==> config.mk <==
export PLATFORM = asap7
export DESIGN_NAME = reg_scoreboard
export DESIGN_NICKNAME = d
export VERILOG_FILES = /design/src/rtl/reg_scoreboard.sv
export SDC_FILE = /design/constraint.sdc
export NUM_CORES = 1
export LEC_CHECK = 0
export ABC_CLOCK_PERIOD_IN_PS = 1197
export BUFFER_PORTS_ARGS = -buffer_cell BUFx2_ASAP7_75t_R
export CAP_MARGIN = 15
export CORE_MARGIN = 2
export CORE_UTILIZATION = 50
export CORNER = TC
export DETAILED_ROUTE_END_ITERATION = 10
export HOLD_SLACK_MARGIN = 3.0
export PLACE_DENSITY = 0.72
export SETUP_SLACK_MARGIN = 20.0
export SLEW_MARGIN = 15
export SYNTH_ARGS = -nofsm -noshare
export SYNTH_HDL_FRONTEND = slang
export SYNTH_SLANG_ARGS = --single-unit
export TNS_END_PERCENT = 20
==> constraint.sdc <==
# times in ps, capacitances in fF
create_clock -name clk -period 1197 [get_ports clk]
set_input_delay 59.85 -clock clk [delete_from_list [all_inputs] [get_ports clk]]
set_output_delay 59.85 -clock clk [all_outputs]
set_load 2 [all_outputs]
==> src/rtl/reg_scoreboard.sv <==
// Register-write scoreboard: tracks in-flight writers per register and stalls ID on unforwardable sources.
// Optional stall statistics counter is built when SCOREBOARD_STATS_EN is defined.
module reg_scoreboard #(
  parameter int NREG  = 32,
  parameter int LAT_W = 4,
  localparam int RS_WIDTH = (NREG > 1) ? $clog2(NREG) : 1
) (
  input  logic                clk,
  input  logic                rst,
  input  logic [RS_WIDTH-1:0] rs1_id,
  input  logic [RS_WIDTH-1:0] rs2_id,
  input  logic                rs1_used,
  input  logic                rs2_used,
  input  logic                issue_valid,
  input  logic                issue_regwrite,
  input  logic [RS_WIDTH-1:0] issue_rd,
  input  logic [LAT_W-1:0]    issue_lat,
  input  logic                wb_valid,
  input  logic                wb_regwrite,
  input  logic [RS_WIDTH-1:0] wb_rd,
  input  logic                kill_valid,
  input  logic [RS_WIDTH-1:0] kill_rd,
  output logic                stall_id,
  output logic [NREG-1:0]     pending_mask,
  output logic                busy_any,
  output logic                err_ovf,
  output logic [31:0]         stall_cycles
);

  logic [1:0]       pend     [NREG];
  logic [1:0]       pend_nxt [NREG];
  logic [LAT_W-1:0] ttl      [NREG];
  logic [LAT_W-1:0] ttl_nxt  [NREG];
  logic [NREG-1:0]  inc;
  logic [NREG-1:0]  dec_wb;
  logic [NREG-1:0]  dec_kill;
  logic [NREG-1:0]  step_err;
  logic [NREG-1:0]  mask_nxt;
  logic             issue_ev;
  logic             wb_ev;
  logic             kill_ev;
  logic             hz1;
  logic             hz2;

  // Saturating writer-count step; returns {error, next_count}.
  function automatic logic [2:0] pend_step(input logic [1:0] cur, input logic up_one,
                                           input logic dn_a, input logic dn_b);
    logic [2:0] up;
    logic [2:0] dn;
    logic [2:0] diff;
    up   = {1'b0, cur} + {2'b00, up_one};
    dn   = {2'b00, dn_a} + {2'b00, dn_b};
    diff = up - dn;
    if (up < dn) begin
      pend_step = {1'b1, 2'd0};
    end else if (diff > 3'd3) begin
      pend_step = {1'b1, 2'd3};
    end else begin
      pend_step = {1'b0, diff[1:0]};
    end
  endfunction

  assign issue_ev = issue_valid & issue_regwrite & (issue_rd != RS_WIDTH'(0));
  assign wb_ev    = wb_valid & wb_regwrite & (wb_rd != RS_WIDTH'(0));
  assign kill_ev  = kill_valid & (kill_rd != RS_WIDTH'(0));

  // Decode the three events into per-register one-hot strobes.
  always_comb begin
    inc      = {NREG{1'b0}};
    dec_wb   = {NREG{1'b0}};
    dec_kill = {NREG{1'b0}};
    for (int r = 1; r < NREG; r++) begin
      inc[r]      = issue_ev && (issue_rd == RS_WIDTH'(r));
      dec_wb[r]   = wb_ev && (wb_rd == RS_WIDTH'(r));
      dec_kill[r] = kill_ev && (kill_rd == RS_WIDTH'(r));
    end
  end

  // Next writer count and countdown per register; x0 is pinned at zero.
  always_comb begin
    step_err = {NREG{1'b0}};
    mask_nxt = {NREG{1'b0}};
    for (int r = 0; r < NREG; r++) begin
      pend_nxt[r] = 2'd0;
      ttl_nxt[r]  = {LAT_W{1'b0}};
      if (r != 0) begin
        {step_err[r], pend_nxt[r]} = pend_step(pend[r], inc[r], dec_wb[r], dec_kill[r]);
        if (inc[r]) begin
          ttl_nxt[r] = issue_lat;
        end else if (pend_nxt[r] == 2'd0) begin
          ttl_nxt[r] = {LAT_W{1'b0}};
        end else if (ttl[r] != {LAT_W{1'b0}}) begin
          ttl_nxt[r] = ttl[r] - {{(LAT_W-1){1'b0}}, 1'b1};
        end else begin
          ttl_nxt[r] = {LAT_W{1'b0}};
        end
      end else begin
        pend_nxt[r] = 2'd0;
        ttl_nxt[r]  = {LAT_W{1'b0}};
      end
      mask_nxt[r] = (pend_nxt[r] != 2'd0);
    end
  end

  // Scoreboard state and registered status outputs.
  always_ff @(posedge clk) begin
    if (!rst) begin
      for (int r = 0; r < NREG; r++) begin
        pend[r] <= 2'd0;
        ttl[r]  <= {LAT_W{1'b0}};
      end
      pending_mask <= {NREG{1'b0}};
      err_ovf      <= 1'b0;
    end else begin
      for (int r = 0; r < NREG; r++) begin
        pend[r] <= pend_nxt[r];
        ttl[r]  <= ttl_nxt[r];
      end
      pending_mask <= mask_nxt;
      err_ovf      <= err_ovf | (|step_err);
    end
  end

  // Hazard detection looks only at registered countdowns.
  always_comb begin
    hz1 = 1'b0;
    hz2 = 1'b0;
    if (rs1_used && (rs1_id != RS_WIDTH'(0)) && (int'(rs1_id) < NREG)) begin
      hz1 = (ttl[rs1_id] != {LAT_W{1'b0}});
    end else begin
      hz1 = 1'b0;
    end
    if (rs2_used && (rs2_id != RS_WIDTH'(0)) && (int'(rs2_id) < NREG)) begin
      hz2 = (ttl[rs2_id] != {LAT_W{1'b0}});
    end else begin
      hz2 = 1'b0;
    end
  end

  assign stall_id = hz1 | hz2;
  assign busy_any = |pending_mask;

`ifdef SCOREBOARD_STATS_EN
  logic [31:0] stall_cnt;

  // Free-running stall cycle counter, wraps naturally at 2^32.
  always_ff @(posedge clk) begin
    if (!rst) begin
      stall_cnt <= 32'd0;
    end else if (stall_id) begin
      stall_cnt <= stall_cnt + 32'd1;
    end else begin
      stall_cnt <= stall_cnt;
    end
  end

  assign stall_cycles = stall_cnt;
`else
  assign stall_cycles = 32'd0;
`endif

endmodule

# --- Yosys cells after proc, flatten, opt, wreduce, memory -nomap -nowiden ---
# Memories as Yosys holds them, arrays and structs flattened.
# Cells that the tools add are included.
word_totals:
  reg_bits: 33
  memories: 2
  word_cells: 775
  output_inout_bits: 67
  ramBits: 192
  in_bits: 38
classes:
  add_sub_neg: 124
  n_eq_ne: 93
  magnitude_cmp: 62
  mux: 223
  n_bitwise: 71
  reduce_logical: 197
mem_list:
  columns: ["name", "words", "width", "rd", "rd_ports_with_merged_regs", "write_ports", "line_no", "text"]
  rows:
  - ["ttl", 32, 4, 33, 0, 32, "32", "logic [LAT_W-1:0] ttl [NREG];"]
  - ["pend", 32, 2, 31, 0, 32, "30", "logic [1:0] pend [NREG];"]
op_table:
  columns: ["op", "count"]
  rows:
  - ["4-bit two-way mux", 125]
  - ["5-bit equality test (second input constant)", 48]
  - ["3-bit two-way mux", 62]
  - ["4-bit nonzero test", 33]
  - ["4-bit by 1-bit subtractor with 4-bit output (second input constant)", 31]
  - ["5-bit by 4-bit equality test with 1-bit output (second input constant)", 24]
  - ["1-bit logical AND", 95]
  - ["2-bit by 1-bit adder with 3-bit output", 31]
  - ["3-bit by 2-bit > comparator with 1-bit output (second input constant)", 31]
  - ["3-bit by 2-bit < comparator with 1-bit output", 31]
  - ["3-bit by 2-bit subtractor with 3-bit output", 31]
  - ["1-bit OR", 66]
  - ["2-bit two-way mux", 32]
  - ["1-bit by 1-bit adder with 2-bit output", 31]
  - ["2-bit logical NOT", 31]
  - ["2-bit nonzero test", 31]
  - ["5-bit by 3-bit equality test with 1-bit output (second input constant)", 12]
  - ["32-bit OR reduction", 1]
  - ["31-bit OR reduction", 1]
  - ["5-bit by 2-bit equality test with 1-bit output (second input constant)", 6]
  - ["5-bit nonzero test", 5]
  - ["5-bit by 1-bit equality test with 1-bit output (second input constant)", 3]
  - ["1-bit bitwise AND", 5]
  - ["1-bit two-way mux", 4]

# --- Depth between registers and ports, before layout ---
# Gate-level depths: netlist of the first run.
logic_depth:
  word_depth: 12
  mapped_depth: 14
  depth_no_buf: 12

# --- Worst setup path before layout of the first run ---
# Ideal clock, no wire load.
synth_timing:
  kind: "input to register"
  from: "in issue_rd[3]"
  to: "reg err_ovf"
  setup_ps: 6.2
  setup_slack_ps: 682.4
  required_time_ps: 1190.8
  arrival_time_ps: 508.4
  cell_stages: 11
  path_buffers: 2
  cell_sequence: "BUFx2 -> INVx1 -> OR5x1 -> OR2x2 -> BUFx2 -> FAx1 -> AND5x1 -> AO221x1 -> OR5x1 -> OR5x1 -> OA31x2"
synth_via:
  elab_chain_len: 10
  word_cells_on_any_way: 252
  cone_classes: "62 x add/sub; 62 x order compare; 31 x eq/ne; 62 x mux; 2 x bitwise; 33 x reduce/logical"
synth_rtl:
  columns: ["element", "line_no", "text"]
  rows:
  - ["start, declared", "16", "input logic [RS_WIDTH-1:0] issue_rd,"]
  - ["5-bit nonzero test", "63", "assign issue_ev = issue_valid & issue_regwrite & (issue_rd != RS_WIDTH'(0));"]
  - ["1-bit bitwise AND", "63", null]
  - ["1-bit logical AND", "73", "inc[r] = issue_ev && (issue_rd == RS_WIDTH'(r));"]
  - ["2-bit by 1-bit adder with 3-bit output", "51", "up = {1'b0, cur} + {2'b00, up_one};"]
  - ["3-bit by 2-bit subtractor with 3-bit output", "53", "diff = up - dn;"]
  - ["3-bit by 2-bit > comparator with 1-bit output", "56", "end else if (diff > 3'd3) begin"]
  - ["3-bit two-way mux", "56", null]
  - ["3-bit two-way mux", "54", "if (up < dn) begin"]
  - ["31-bit OR reduction (*)", "120", "err_ovf <= err_ovf | (|step_err);"]
  - ["1-bit OR (*)", "120", null]
  - ["end signal, assigned", "120", null]
  - ["end, declared", "26", "output logic err_ovf,"]
# Every way passes the cells marked *; elsewhere a longest branch is shown, timed or not.
# A chain may end at the register's enable or synchronous reset.

==> summary.txt, run 1 <==
ys flop type = DFFHQNx1
Distinct cells, synth = 43
wirelength, routed = 6650 um
Pre-Repair DR Iteration Count = 5
gr usage total = 11.2%
CTS root buffer = BUFx8
Starting Density = 50.9%
area delta synth->final = 1.80%
sequential area share after synthesis = 25.8%
Mapped Area = 246 um2
Mapped Cells = 2094
Core Area = 483 um2
port bufs = 71
ys async rst share = 0%
Worst Path Class, Setup = input port to flop
crit path max fanout = 12
vias = 20.0k
Post-DRT Antenna Nets = 0
DRC viols = 0
Net count, final = 2095
vias in the first global route = 16.9k
antenna diode count = 0
routed len/inst = 3.01 um
Max-Cap Viols = 0
top cell type's share of synthesized area = 25.8%
Vert. Die Dim = 26.2 um
Sink Count = 218
crit start category = input port
post-route clock period utilization = 48.0%
LEAKAGE = 258 nW
RSZ-0062 raised after global routing = no
M3 wire len = 3070 um
CP Capture Type = flop
Syn Area/Cell = 0.117 um2
post-cts hold buffer count = 0
row count = 81
Slew HR = 28.7%
most common cell in the synthesized netlist = DFFHQNx1
Tmin final = 575 ps
largest net degree at the start of global routing = 74
maximum vdd drop = 2.16 mV
M4 Wirelength = 966 um
Clock Pin Slew Worst Setup and Hold Paths = 16 ps
Seq cells post-synth = 218
Slew Viols, Final = 0
Seq. cell area = 63.6 um2
RD Place Congestion = 0.626
Yosys top cell by area = DFFHQNx1
YS warnings = 1
Post-synth top cells = DFFHQNx1 (218), INVx1 (192), BUFx2 (164)
first-pass GRT wire length = 9640 um
GRT overflow = 0
# Post-CTS Setup Buffers = 0
boundary pin count = 105
total CTS buffers = 15
DP Wirelength = 5140 um
worst hold path class = input port to flop
worst slew pin tran = 228 ps
wl on M2 = 2380 um
Die ar. = 685 um2
final clock skew = 8.97 ps
Initial DRC Count = 604
largest cells by area after synthesis = DFFHQNx1 (26%), AND2x2 (5.5%), OA21x2 (5.0%), AO21x1 (5.0%), BUFx2 (4.9%)
multi-input logic area = 160 um2
critical path arrival = 651 ps
outcome = finished, final reports clean
share of cells above drive strength 1 = 29.7%
vias per cell = 9.05
Worst Setup Slack, final = 622 ps
Clock Latency Late Sink = 88 ps
TritonCTS clock tree = done
fmax = 1740 MHz
Filler Cell Count = 2455
setup TNS = 0 ps
CP Data Required Time = 1273 ps
clock tree buffer depth = 3
H-tree depth = 1
# resized after CTS = 0
die width = 26.2 um
Finish-stage setup viols = 0
Hold Fails Final Rpt = 0
Power Dens Cells = 1830 nW/um2
pre-CTS setup slack = 552 ps
[through the flow]
stage / instances / util [%] / area, um2 / hold WS (ps) / total power, mW
after floorplan: 2126 / - / 247 / 70.3 / 0.272
after global placement: 2183 / 50.5 / 244 / 76.1 / 0.279
after detailed placement: 2183 / 50.5 / 244 / 77.8 / 0.279
after CTS: 2209 / 51.8 / 250 / 36.1 / 0.458
after global routing: 2209 / 51.8 / 250 / 36.9 / 0.467
final: 2209 / 51.8 / 250 / 36.5 / 0.458
[area by class of cell]
| class | count | share of cell area, % |
|---|---|---|
| clock buffers | 22 | 2.24 |
| flip-flops and latches | 218 | 25.4 |
| inverters | 193 | 3.38 |
| multi-input cells | 1502 | 64.0 |
| clock inverters | 4 | 0.268 |
| well taps | 162 | 1.89 |
| repair buffers | 75 | 2.22 |
| tie cells | 33 | 0.577 |
[logic make-up after synthesis]
family	count (synthesis)	share of synthesized area, %
compound gates	579	26.3
xor+xnor	84	5.48
fa+ha+maj	28	2.06
buf+inv	373	8.95
flops	218	25.8
other cells	1	0.0178
simple gates	811	31.4
[critical path, stage by stage]
cell	delay [ps]
BUFx2	30
INVx1	33
AND4x1	68
AND4x1	47
INVx1	28
FAx1	174
AND2x2	55
AO21x1	23
AO22x1	26
AO32x1	43
OA211x2	35
OA21x2	24
[sequential cells by signal, indices dropped and copies added (netlist names)]
name,flops
err_ovf,1
pend,62
pending_mask,31
ttl,124
[where the power goes]
part | leakage [nW] | internal [mW] | switching [mW]
registers | 47.7 | 0.219 | 0.00168
clock network | 9.24 | 0.100 | 0.0847
logic | 201 | 0.0190 | 0.0334
total | 258 | 0.338 | 0.120
[layout by cell type (no fill, tap or decap), types with 4 or more instances in the layout]
| cell | n |
|---|---|
| AO22x1 | 22 |
| OA21x2 | 121 |
| XNOR2x2 | 69 |
| MAJx2 | 9 |
| NAND3x1 | 20 |
| AO32x1 | 92 |
| BUFx2 | 72 |
| OR2x2 | 42 |
| TIELOx1 | 33 |
| AO221x1 | 10 |
| AOI21x1 | 41 |
| AO21x1 | 141 |
| AND3x1 | 122 |
| OA22x2 | 6 |
| OA211x2 | 74 |
| OAI22x1 | 5 |
| BUFx3 | 4 |
| NAND2x1 | 121 |
| FAx1 | 19 |
| AND2x2 | 154 |
| BUFx16f | 12 |
| OA31x2 | 4 |
| OAI21x1 | 34 |
| AOI211x1 | 16 |
| OR5x1 | 32 |
| AOI22x1 | 5 |
| DFFHQNx1 | 218 |
| NOR2x1 | 80 |
| INVx1 | 192 |
| OR4x1 | 31 |
| NOR3x1 | 5 |
| AND5x1 | 34 |
| OR3x1 | 68 |
| XOR2x2 | 15 |
| AND4x1 | 96 |
[layer usage]
metal / up-vias / share of wire [%] / track usage, %
M7: - / 0 / 0
M6: 2 / 0.030 / 0
M5: 10 / 3.4 / 2.28
M4: 173 / 15 / 3.79
M3: 1659 / 46 / 21.7
M2: 10800 / 36 / 26.6
M1: 7343 / - / -
[path summary, 6_finish.rpt]
check / depth (start not counted) / slack [ps] / from / end
setup reg to reg: 9 / 671 / pend[0][16]$_SDFF_PN0_ / ttl[8][3]$_SDFF_PN0_
hold reg to reg: 2 / 77 / ttl[11][3]$_SDFF_PN0_ / ttl[11][3]$_SDFF_PN0_
hold / removal: 3 / 37 / rst / ttl[11][0]$_SDFF_PN0_
setup / recovery: 12 / 622 / wb_rd[2] / ttl[8][3]$_SDFF_PN0_
Power figures use the tool's default switching activity.
==> run 2: changes to the inputs <==
- ABC_AREA: default -> 1
- ABC_CLOCK_PERIOD_IN_PS: 1197 -> 510
- PLACE_DENSITY: 0.72 -> 0.75
- clock period: 1197 -> 510 ps (I/O delays scaled with it)
==> run 2 against run 1 <==
Count of clock-buffer cells in the layout down 1. Cell area rose by 1.5%. Via count shrank 12%. Wire length fell by 13%. Clock power is 130% higher. Clock skew fell by 1.7 ps. Non-clock buffer count increased by 13. Final cell count grew 3.5%. Sequential share of layout area decreased by 0.39 points. Register-to-register slack worse by 550 ps. Global-route usage fell by 1.2 points. Worst hold slack got worse by 31 ps. Critical endpoint is now ttl[27][0]$_SDFF_PN0_.
==> summary.txt, run 2 <==
Finish-stage setup viols = 0 (unchanged)
Hold Fails Final Rpt = 0 (unchanged)
max reg flops = 124 (unchanged)
Clock Latency Late Sink = 84 ps (was 88 ps)
Max-Cap Viols = 0 (unchanged)
Int Pwr = 0.810 mW (was 0.338 mW)
hold endpoint = ttl[10][2]$_SDFF_PN0_ (was ttl[11][0]$_SDFF_PN0_)
worst hold path class = input port to flop (unchanged)
crit start category = input port (unchanged)
Core Area = 472 um2 (was 483 um2)
Yosys top cell by area = DFFHQNx1 (unchanged)
wirelength, routed = 5790 um (was 6650 um)
CP Data Required Time = 580 ps (was 1273 ps)
row count = 80 (was 81)
Logic pwr share = 14.1% (was 11.5%)
hold_sp = issue_lat[2] (was rst)
DP Wirelength = 4590 um (was 5140 um)
Post-synth top cells = INVx1 (258), NOR2x1 (250), DFFHQNx1 (218) (was DFFHQNx1 (218), INVx1 (192), BUFx2 (164))
worst slew pin tran = 229 ps (was 228 ps)
critical path arrival = 496 ps (was 651 ps)
cell breakdown of the critical path = BUFx2 -> INVx2 -> NAND2x1 -> NOR2x1 -> NAND2x1 -> INVx1 -> NAND2x1 -> FAx1 -> NAND2x1 -> NOR2x1 -> OAI21x1 -> NAND2x1 -> NAND2x1 -> NOR2x1 -> NAND2x1 -> AOI21x1 (was BUFx2 -> INVx1 -> AND4x1 -> AND4x1 -> INVx1 -> FAx1 -> AND2x2 -> AO21x1 -> AO22x1 -> AO32x1 -> OA211x2 -> OA21x2)
Starting Density = 51.1% (was 50.9%)
ys flop type = DFFHQNx1 (unchanged)
vias = 17.7k (was 20.0k)
gr usage total = 9.99% (was 11.2%)
CP bufs+invs = 3 (unchanged)
ys async rst share = 0% (unchanged)
largest net degree at the start of global routing = 107 (was 74)
CP Capture Type = flop (unchanged)
Clk pwr share = 38.8% (was 40.4%)
routed len/inst = 2.53 um (was 3.01 um)
share of power burned in registers = 47.0% (was 48.1%)
die width = 26.0 um (was 26.2 um)
Slew HR = 28.4% (was 28.7%)
Critical path origin = issue_rd[2] (was wb_rd[2])
# Post-CTS Setup Buffers = 0 (unchanged)
vias in the first global route = 15.8k (was 16.9k)
crit path max fanout = 6 (was 12)
largest cells by area after synthesis = DFFHQNx1 (26%), NOR2x1 (9.1%), NAND2x1 (7.1%), AOI21x1 (5.8%), XOR2x2 (5.6%) (was DFFHQNx1 (26%), AND2x2 (5.5%), OA21x2 (5.0%), AO21x1 (5.0%), BUFx2 (4.9%))
flop-to-flop setup slack = 122 ps (was 671 ps)
sequential area share after synthesis = 26.3% (was 25.8%)
commonest non-fill, non-tap cell in the layout = INVx1 (was DFFHQNx1)
Sw Share = 26.8% (was 26.2%)
Post-DRT Antenna Nets = 0 (unchanged)
YS warnings = 1 (unchanged)
Slew Viols, Final = 0 (unchanged)
Die ar. = 675 um2 (was 685 um2)
final clock skew = 7.25 ps (was 8.97 ps)
Crit path max-delay family = simple AND/OR/NAND/NOR gates (was adder cells)
post-route clock period utilization = 83.5%
antenna diode count = 0 (unchanged)
Regs by FF count = ttl: 124 flops, pend: 62 flops, pending_mask: 31 flops (unchanged)
share of cells above drive strength 1 = 27.3% (was 29.7%)
first-pass GRT wire length = 8640 um (was 9640 um)
Placed Area = 248 um2 (was 244 um2)
DRC viols = 0 (unchanged)
boundary pin count = 105 (unchanged)
Net count, final = 2177 (was 2095)
Hold Path Depth = 5 (was 3)
TritonCTS clock tree = done (unchanged)
H-tree depth = 1 (unchanged)
FF-to-FF End = ttl[28][0]$_SDFF_PN0_ (was ttl[8][3]$_SDFF_PN0_)
CTS root buffer = BUFx8 (unchanged)
LEAKAGE = 251 nW (was 258 nW)
RSZ-0062 raised after global routing = no (unchanged)
Seq cells post-synth = 218 (unchanged)
worst r2r src = pend[0][56]$_SDFF_PN0_ (was pend[0][16]$_SDFF_PN0_)
Distinct cells, synth = 44 (was 43)
Core Util, Final = 53.8% (was 51.8%)
Worst Path Class, Setup = input port to flop (unchanged)
post-route cell area = 254 um2 (was 250 um2)
Vert. Die Dim = 26.0 um (was 26.2 um)
Initial DRC Count = 339 (was 604)
GRT overflow = 0 (unchanged)
Mapped Cells = 2061 (was 2094)
top cell type's share of synthesized area = 26.3% (was 25.8%)
Clock Pin Slew Worst Setup and Hold Paths = 16 ps (about the same)
# resized after CTS = 0 (unchanged)
most frequent cells in the layout = INVx1 (257), NOR2x1 (250), DFFHQNx1 (218), NAND2x1 (195), AO21x1 (133) (was DFFHQNx1 (218), INVx1 (192), AND2x2 (154), AO21x1 (141), AND3x1 (122))
Tmin final = 426 ps
fmax = 2350 MHz
Most flops, register = ttl (unchanged)
maximum vdd drop = 4.45 mV (was 2.16 mV)
Slowest-stage cell, CP = FAx1 (unchanged)
Sink Count = 218 (unchanged)
most common cell in the synthesized netlist = INVx1 (was DFFHQNx1)
Worst path most repeated cell = NAND2x1
Net Sw Power = 0.297 mW (was 0.120 mW)
Pre-Repair DR Iteration Count = 4 (was 5)
Worst path max stage delay = 92 ps (was 174 ps)
area delta synth->final = 5.31% (was 1.80%)
port bufs = 71 (unchanged)
Mapped Area = 241 um2 (was 246 um2)
Syn Area/Cell = 0.117 um2 (about the same)
Power Dens Cells = 4360 nW/um2 (was 1830 nW/um2)
vias per cell = 7.72 (was 9.05)
outcome = finished, final reports clean (unchanged)
total CTS buffers = 15 (unchanged)
setup TNS = 0 ps (unchanged)
clock tree buffer depth = 3 (unchanged)
RD Place Congestion = 0.635 (was 0.626)
Worst Reg-to-Reg Cells = 10 (was 9)
==> run 2: final cells by class <==
class                   count  area [um2]
repair buffers             88        6.82
inverters                 266        11.8
flip-flops and latches    218        63.6
tie cells                  33        1.44
clock buffers              21        5.67
fillers                  2425         218
multi-input cells        1498         160
well taps                 160        4.67
clock inverters             3       0.496
==> run 2: repair_timing <==
item / CTS / global route
endpoints found under the setup margin: 0 / 0
hold buffers: 6 / 0
hold endpoints to repair: 17 / 0
==> run 2: per-stage QoR <==
step / power (mW) / setup WS [ps] / hold slack, ps / cells
after floorplan: 0.666 / 74.0 / 35.4 / 2093
after global placement: 0.691 / 22.8 / 65.5 / 2257
after detailed placement: 0.692 / 13.3 / 65.4 / 2257
after CTS: 1.11 / 92.0 / 5.26 / 2287
after global routing: 1.13 / 66.7 / 6.82 / 2287
final: 1.11 / 84.1 / 5.58 / 2287
==> run 2: worst register-to-register path, delay by kind of cell (launching register included) <==
kind / cells / stage delay (ps)
AO/OA/AOI/OAI: 2 / 38
AND/OR/NAND/NOR: 6 / 146
buffers and inverters: 1 / 30
flip-flops: 1 / 69
adder cells (fa/ha/maj): 1 / 87
==> run 2: per-layer routing <==
layer | vias up | global-route usage, % | wire length (um)
M4 | 113 | 1.76 | 634
M1 | 6739 | - | -
M2 | 9720 | 23.8 | 2120
M5 | 0 | 1.59 | 145
M3 | 1094 | 21.0 | 2880
M6 | 0 | 0 | 0
M7 | - | 0 | 0
==> run 2: how the worst max path moves through the flow <==
| stage | endpoint | slack (ps) | depth (start not counted) |
|---|---|---|---|
| 2_1_floorplan | ttl[25][2]$_SDFF_PN0_ | 74 | 15 |
| 3_3_place_gp | ttl[27][0]$_SDFF_PN0_ | 23 | 16 |
| 3_5_place_dp | ttl[27][0]$_SDFF_PN0_ | 13 | 16 |
| 4_1_cts | stall_id | 92 | 11 |
| 5_1_grt | ttl[27][0]$_SDFF_PN0_ | 67 | 16 |
| 6_report | ttl[27][0]$_SDFF_PN0_ | 84 | 16 |
==> run 2: power by group through the flow <==
stage | clock [mW] | sequential, mW | combinational (mW)
global placement | 0 | 0.538 | 0.153
floorplan | 0 | 0.537 | 0.129
finish | 0.430 | 0.521 | 0.156
CTS | 0.432 | 0.522 | 0.155
detailed placement | 0 | 0.538 | 0.154
global route | 0.447 | 0.520 | 0.163
==> run 2: logic make-up (layout without fill, tap and decap cells) <==
logic type	Yosys count	after routing	share of synthesized area [%]
AO/OA/AOI/OAI	521	521	23.4
XOR/XNOR	126	126	8.40
adder cells (fa/ha/maj)	23	23	1.82
buffers and inverters	344	378	7.46
flip-flops	218	218	26.3
other	1	33	0.0181
AND/OR/NAND/NOR	828	828	32.5
==> run 3: changes to the inputs <==
- ABC_CLOCK_PERIOD_IN_PS: 510 -> 350
- clock period: 510 -> 350 ps (I/O delays scaled with it)
==> run 3 against run 2 <==
Register-to-register slack got worse by 110 ps. Highest routed layer unchanged. Die area did not move. Core utilization rose by 7.1 points. Final cell count rose by 16%. Non-clock buffer count rose by 356. Critical path depth fell by 7. The run now ends with setup timing unresolved. Sequential share of layout area fell by 2.9 points. Clock skew rose by 0.48 ps. Count of clock-buffer cells in the layout fell by 2. First-iteration DRC count fell by 17%. Setup slack got worse by 100 ps. Critical endpoint is now stall_id. Global-route usage rose by 0.67 points.
==> summary.txt, run 3 (same netlist as run 2, synthesis figures left out) <==
outcome = complete, but fails checks (was finished, final reports clean)
violated checks = setup timing
Most flops, register = ttl (unchanged)
Placed Area = 277 um2 (was 248 um2)
most frequent cells in the layout = BUFx3 (344), NOR2x1 (245), INVx1 (243), DFFHQNx1 (218), NAND2x1 (188) (was INVx1 (257), NOR2x1 (250), DFFHQNx1 (218), NAND2x1 (195), AO21x1 (133))
Core Area = 472 um2 (unchanged)
Slew HR = 60.3% (was 28.4%)
vias in the first global route = 17.5k (was 15.8k)
Power Dens Cells = 5740 nW/um2 (was 4360 nW/um2)
worst hold path class = input port to flop (unchanged)
Post-DRT Antenna Nets = 0 (unchanged)
die width = 26.0 um (unchanged)
multi-input logic area = 161 um2 (was 160 um2)
largest net degree at the start of global routing = 52 (was 107)
CP Capture Type = output port (was flop)
crit start category = flop (was input port)
post-route clock period utilization = 105%
GRT overflow = 0 (unchanged)
Net count, final = 2533 (was 2177)
Filler Cell Count = 2453 (was 2425)
cell breakdown of the critical path = NAND2x1 -> OR3x2 -> AO21x1 -> AOI221x1 -> OA21x2 -> NAND2x1 -> NAND3x1 -> OAI21x1 -> BUFx3 (was BUFx2 -> INVx2 -> NAND2x1 -> NOR2x1 -> NAND2x1 -> INVx1 -> NAND2x1 -> FAx1 -> NAND2x1 -> NOR2x1 -> OAI21x1 -> NAND2x1 -> NAND2x1 -> NOR2x1 -> NAND2x1 -> AOI21x1)
max reg flops = 124 (unchanged)
Max-Cap Viols = 0 (unchanged)
Sink Count = 218 (unchanged)
maximum vdd drop = 7.60 mV (was 4.45 mV)
Hold Fails Final Rpt = 0 (unchanged)
wirelength, routed = 6140 um (was 5790 um)
Seq. cell area = 63.6 um2 (unchanged)
routed len/inst = 2.32 um (was 2.53 um)
CP Data Required Time = 333 ps (was 580 ps)
critical path arrival = 351 ps (was 496 ps)
LEAKAGE = 317 nW (was 251 nW)
Vert. Die Dim = 26.0 um (unchanged)
clock tree buffer depth = 3 (unchanged)
DP Wirelength = 5030 um (was 4590 um)
worst slew pin tran = 127 ps (was 229 ps)
Worst path most repeated cell = NAND2x1 (unchanged)
M3 wire len = 3120 um (was 2880 um)
Slowest-stage cell, CP = DFFHQNx1 (was FAx1)
Clock Pin Slew Worst Setup and Hold Paths = 18 ps (was 16 ps)
final clock skew = 7.72 ps (was 7.25 ps)
fmax = 2720 MHz
port bufs = 71 (unchanged)
Core Util, Final = 60.9% (was 53.8%)
crit path max fanout = 4 (was 6)
Slew Viols, Final = 0 (unchanged)
Pre-Repair DR Iteration Count = 4 (unchanged)
TritonCTS clock tree = done (unchanged)
CP bufs+invs = 1 (was 3)
RD Place Congestion = 0.626 (was 0.635)
wl on M2 = 2120 um (about the same)
Worst Setup Slack, final = -18.0 ps (was 84.1 ps)
Worst path max stage delay = 63 ps (was 92 ps)
Crit path max-delay family = simple AND/OR/NAND/NOR gates (unchanged)
total CTS buffers = 15 (unchanged)
DRC viols = 0 (unchanged)
commonest non-fill, non-tap cell in the layout = BUFx3 (was INVx1)
CTS root buffer = BUFx8 (unchanged)
H-tree depth = 1 (unchanged)
Starting Density = 51.1% (unchanged)
vias = 18.9k (was 17.7k)
post-route cell area = 288 um2 (was 254 um2)
Tmin final = 368 ps
Die ar. = 675 um2 (unchanged)
M4 Wirelength = 728 um (was 634 um)
share of cells above drive strength 1 = 38.9% (was 27.3%)
antenna diode count = 0 (unchanged)
Worst Path Class, Setup = flop to output port (was input port to flop)
vias per cell = 7.16 (was 7.72)
gr usage total = 10.7% (was 9.99%)
first-pass GRT wire length = 9210 um (was 8640 um)
row count = 80 (unchanged)
RSZ-0062 raised after global routing = yes (was no)
Initial DRC Count = 280 (was 339)
area delta synth->final = 19.2% (was 5.31%)
boundary pin count = 105 (unchanged)
Finish-stage setup viols = 1 (was 0)
Clock Latency Late Sink = 86 ps (was 84 ps)
Regs by FF count = ttl: 124 flops, pend: 62 flops, pending_mask: 31 flops (unchanged)
==> run 3: final timing paths <==
path,to,start,slack [ps],cells past startpoint
max reg2reg,ttl[28][0]$_SDFF_PN0_,pend[0][56]$_SDFF_PN0_,15,11
min reg2reg,ttl[27][3]$_SDFF_PN0_,ttl[27][3]$_SDFF_PN0_,67,2
max,stall_id,ttl[5][0]$_SDFF_PN0_,-18,9
min,ttl[26][0]$_SDFF_PN0_,issue_lat[0],10,5
==> run 3: report_power, final <==
part           internal [mW]  total [mW]  leakage (nW)  switching (mW)
registers              0.752       0.758          47.8         0.00600
clock network          0.318       0.616          8.87           0.297
logic                  0.122       0.278           261           0.156
total                   1.19        1.65           317           0.460
==> run 3: cell type report <==
cell class	count	area share (%)
Timing Repair Buffer	444	13.6
Tap cell	160	1.62
Clock buffer	19	1.76
Tie cell	33	0.502
Inverter	266	4.19
Multi-Input combinational cell	1498	55.8
Sequential cell	218	22.1
Clock inverter	7	0.411
==> run 3: through the flow <==
stage | power, mW | setup slack [ps] | hold slack (ps) | setup TNS, ps | cells
after floorplan | 0.974 | -61.1 | 27.3 | -1483 | 2093
after global placement | 1.05 | -61.9 | 61.4 | -3998 | 2572
after detailed placement | 1.05 | -70.4 | 61.1 | -4789 | 2572
after CTS | 1.65 | -20.8 | 4.05 | -20.8 | 2626
after global routing | 1.69 | -31.8 | 8.24 | -31.8 | 2645
final | 1.65 | -18.0 | 9.83 | -18.0 | 2645
==> run 3: worst min-delay path, stage by stage <==
cell and delay, ps:
BUFx2 15, BUFx2 24, INVx1 18, AO21x1 23, AOI21x1 9
==> run 3: routing by layer <==
layer | share of wire [%] | GRT usage, %
M7 | 0 | 0
M2 | 34 | 23.7
M5 | 2.9 | 2.07
M3 | 51 | 22.9
M4 | 12 | 2.68
M6 | 0 | 0
==> run 3: what timing repair did <==
| item | 4_1_cts | 5_1_grt |
|---|---|---|
| hold endpoints to repair | 38 | 0 |
| resized for setup | 11 | 9 |
| hold buffers | 9 | 0 |
| setup buffers | 19 | 19 |
| gates cloned | 0 | 0 |
| setup endpoints to repair | 25 | 42 |
| pin swaps | 62 | 45 |
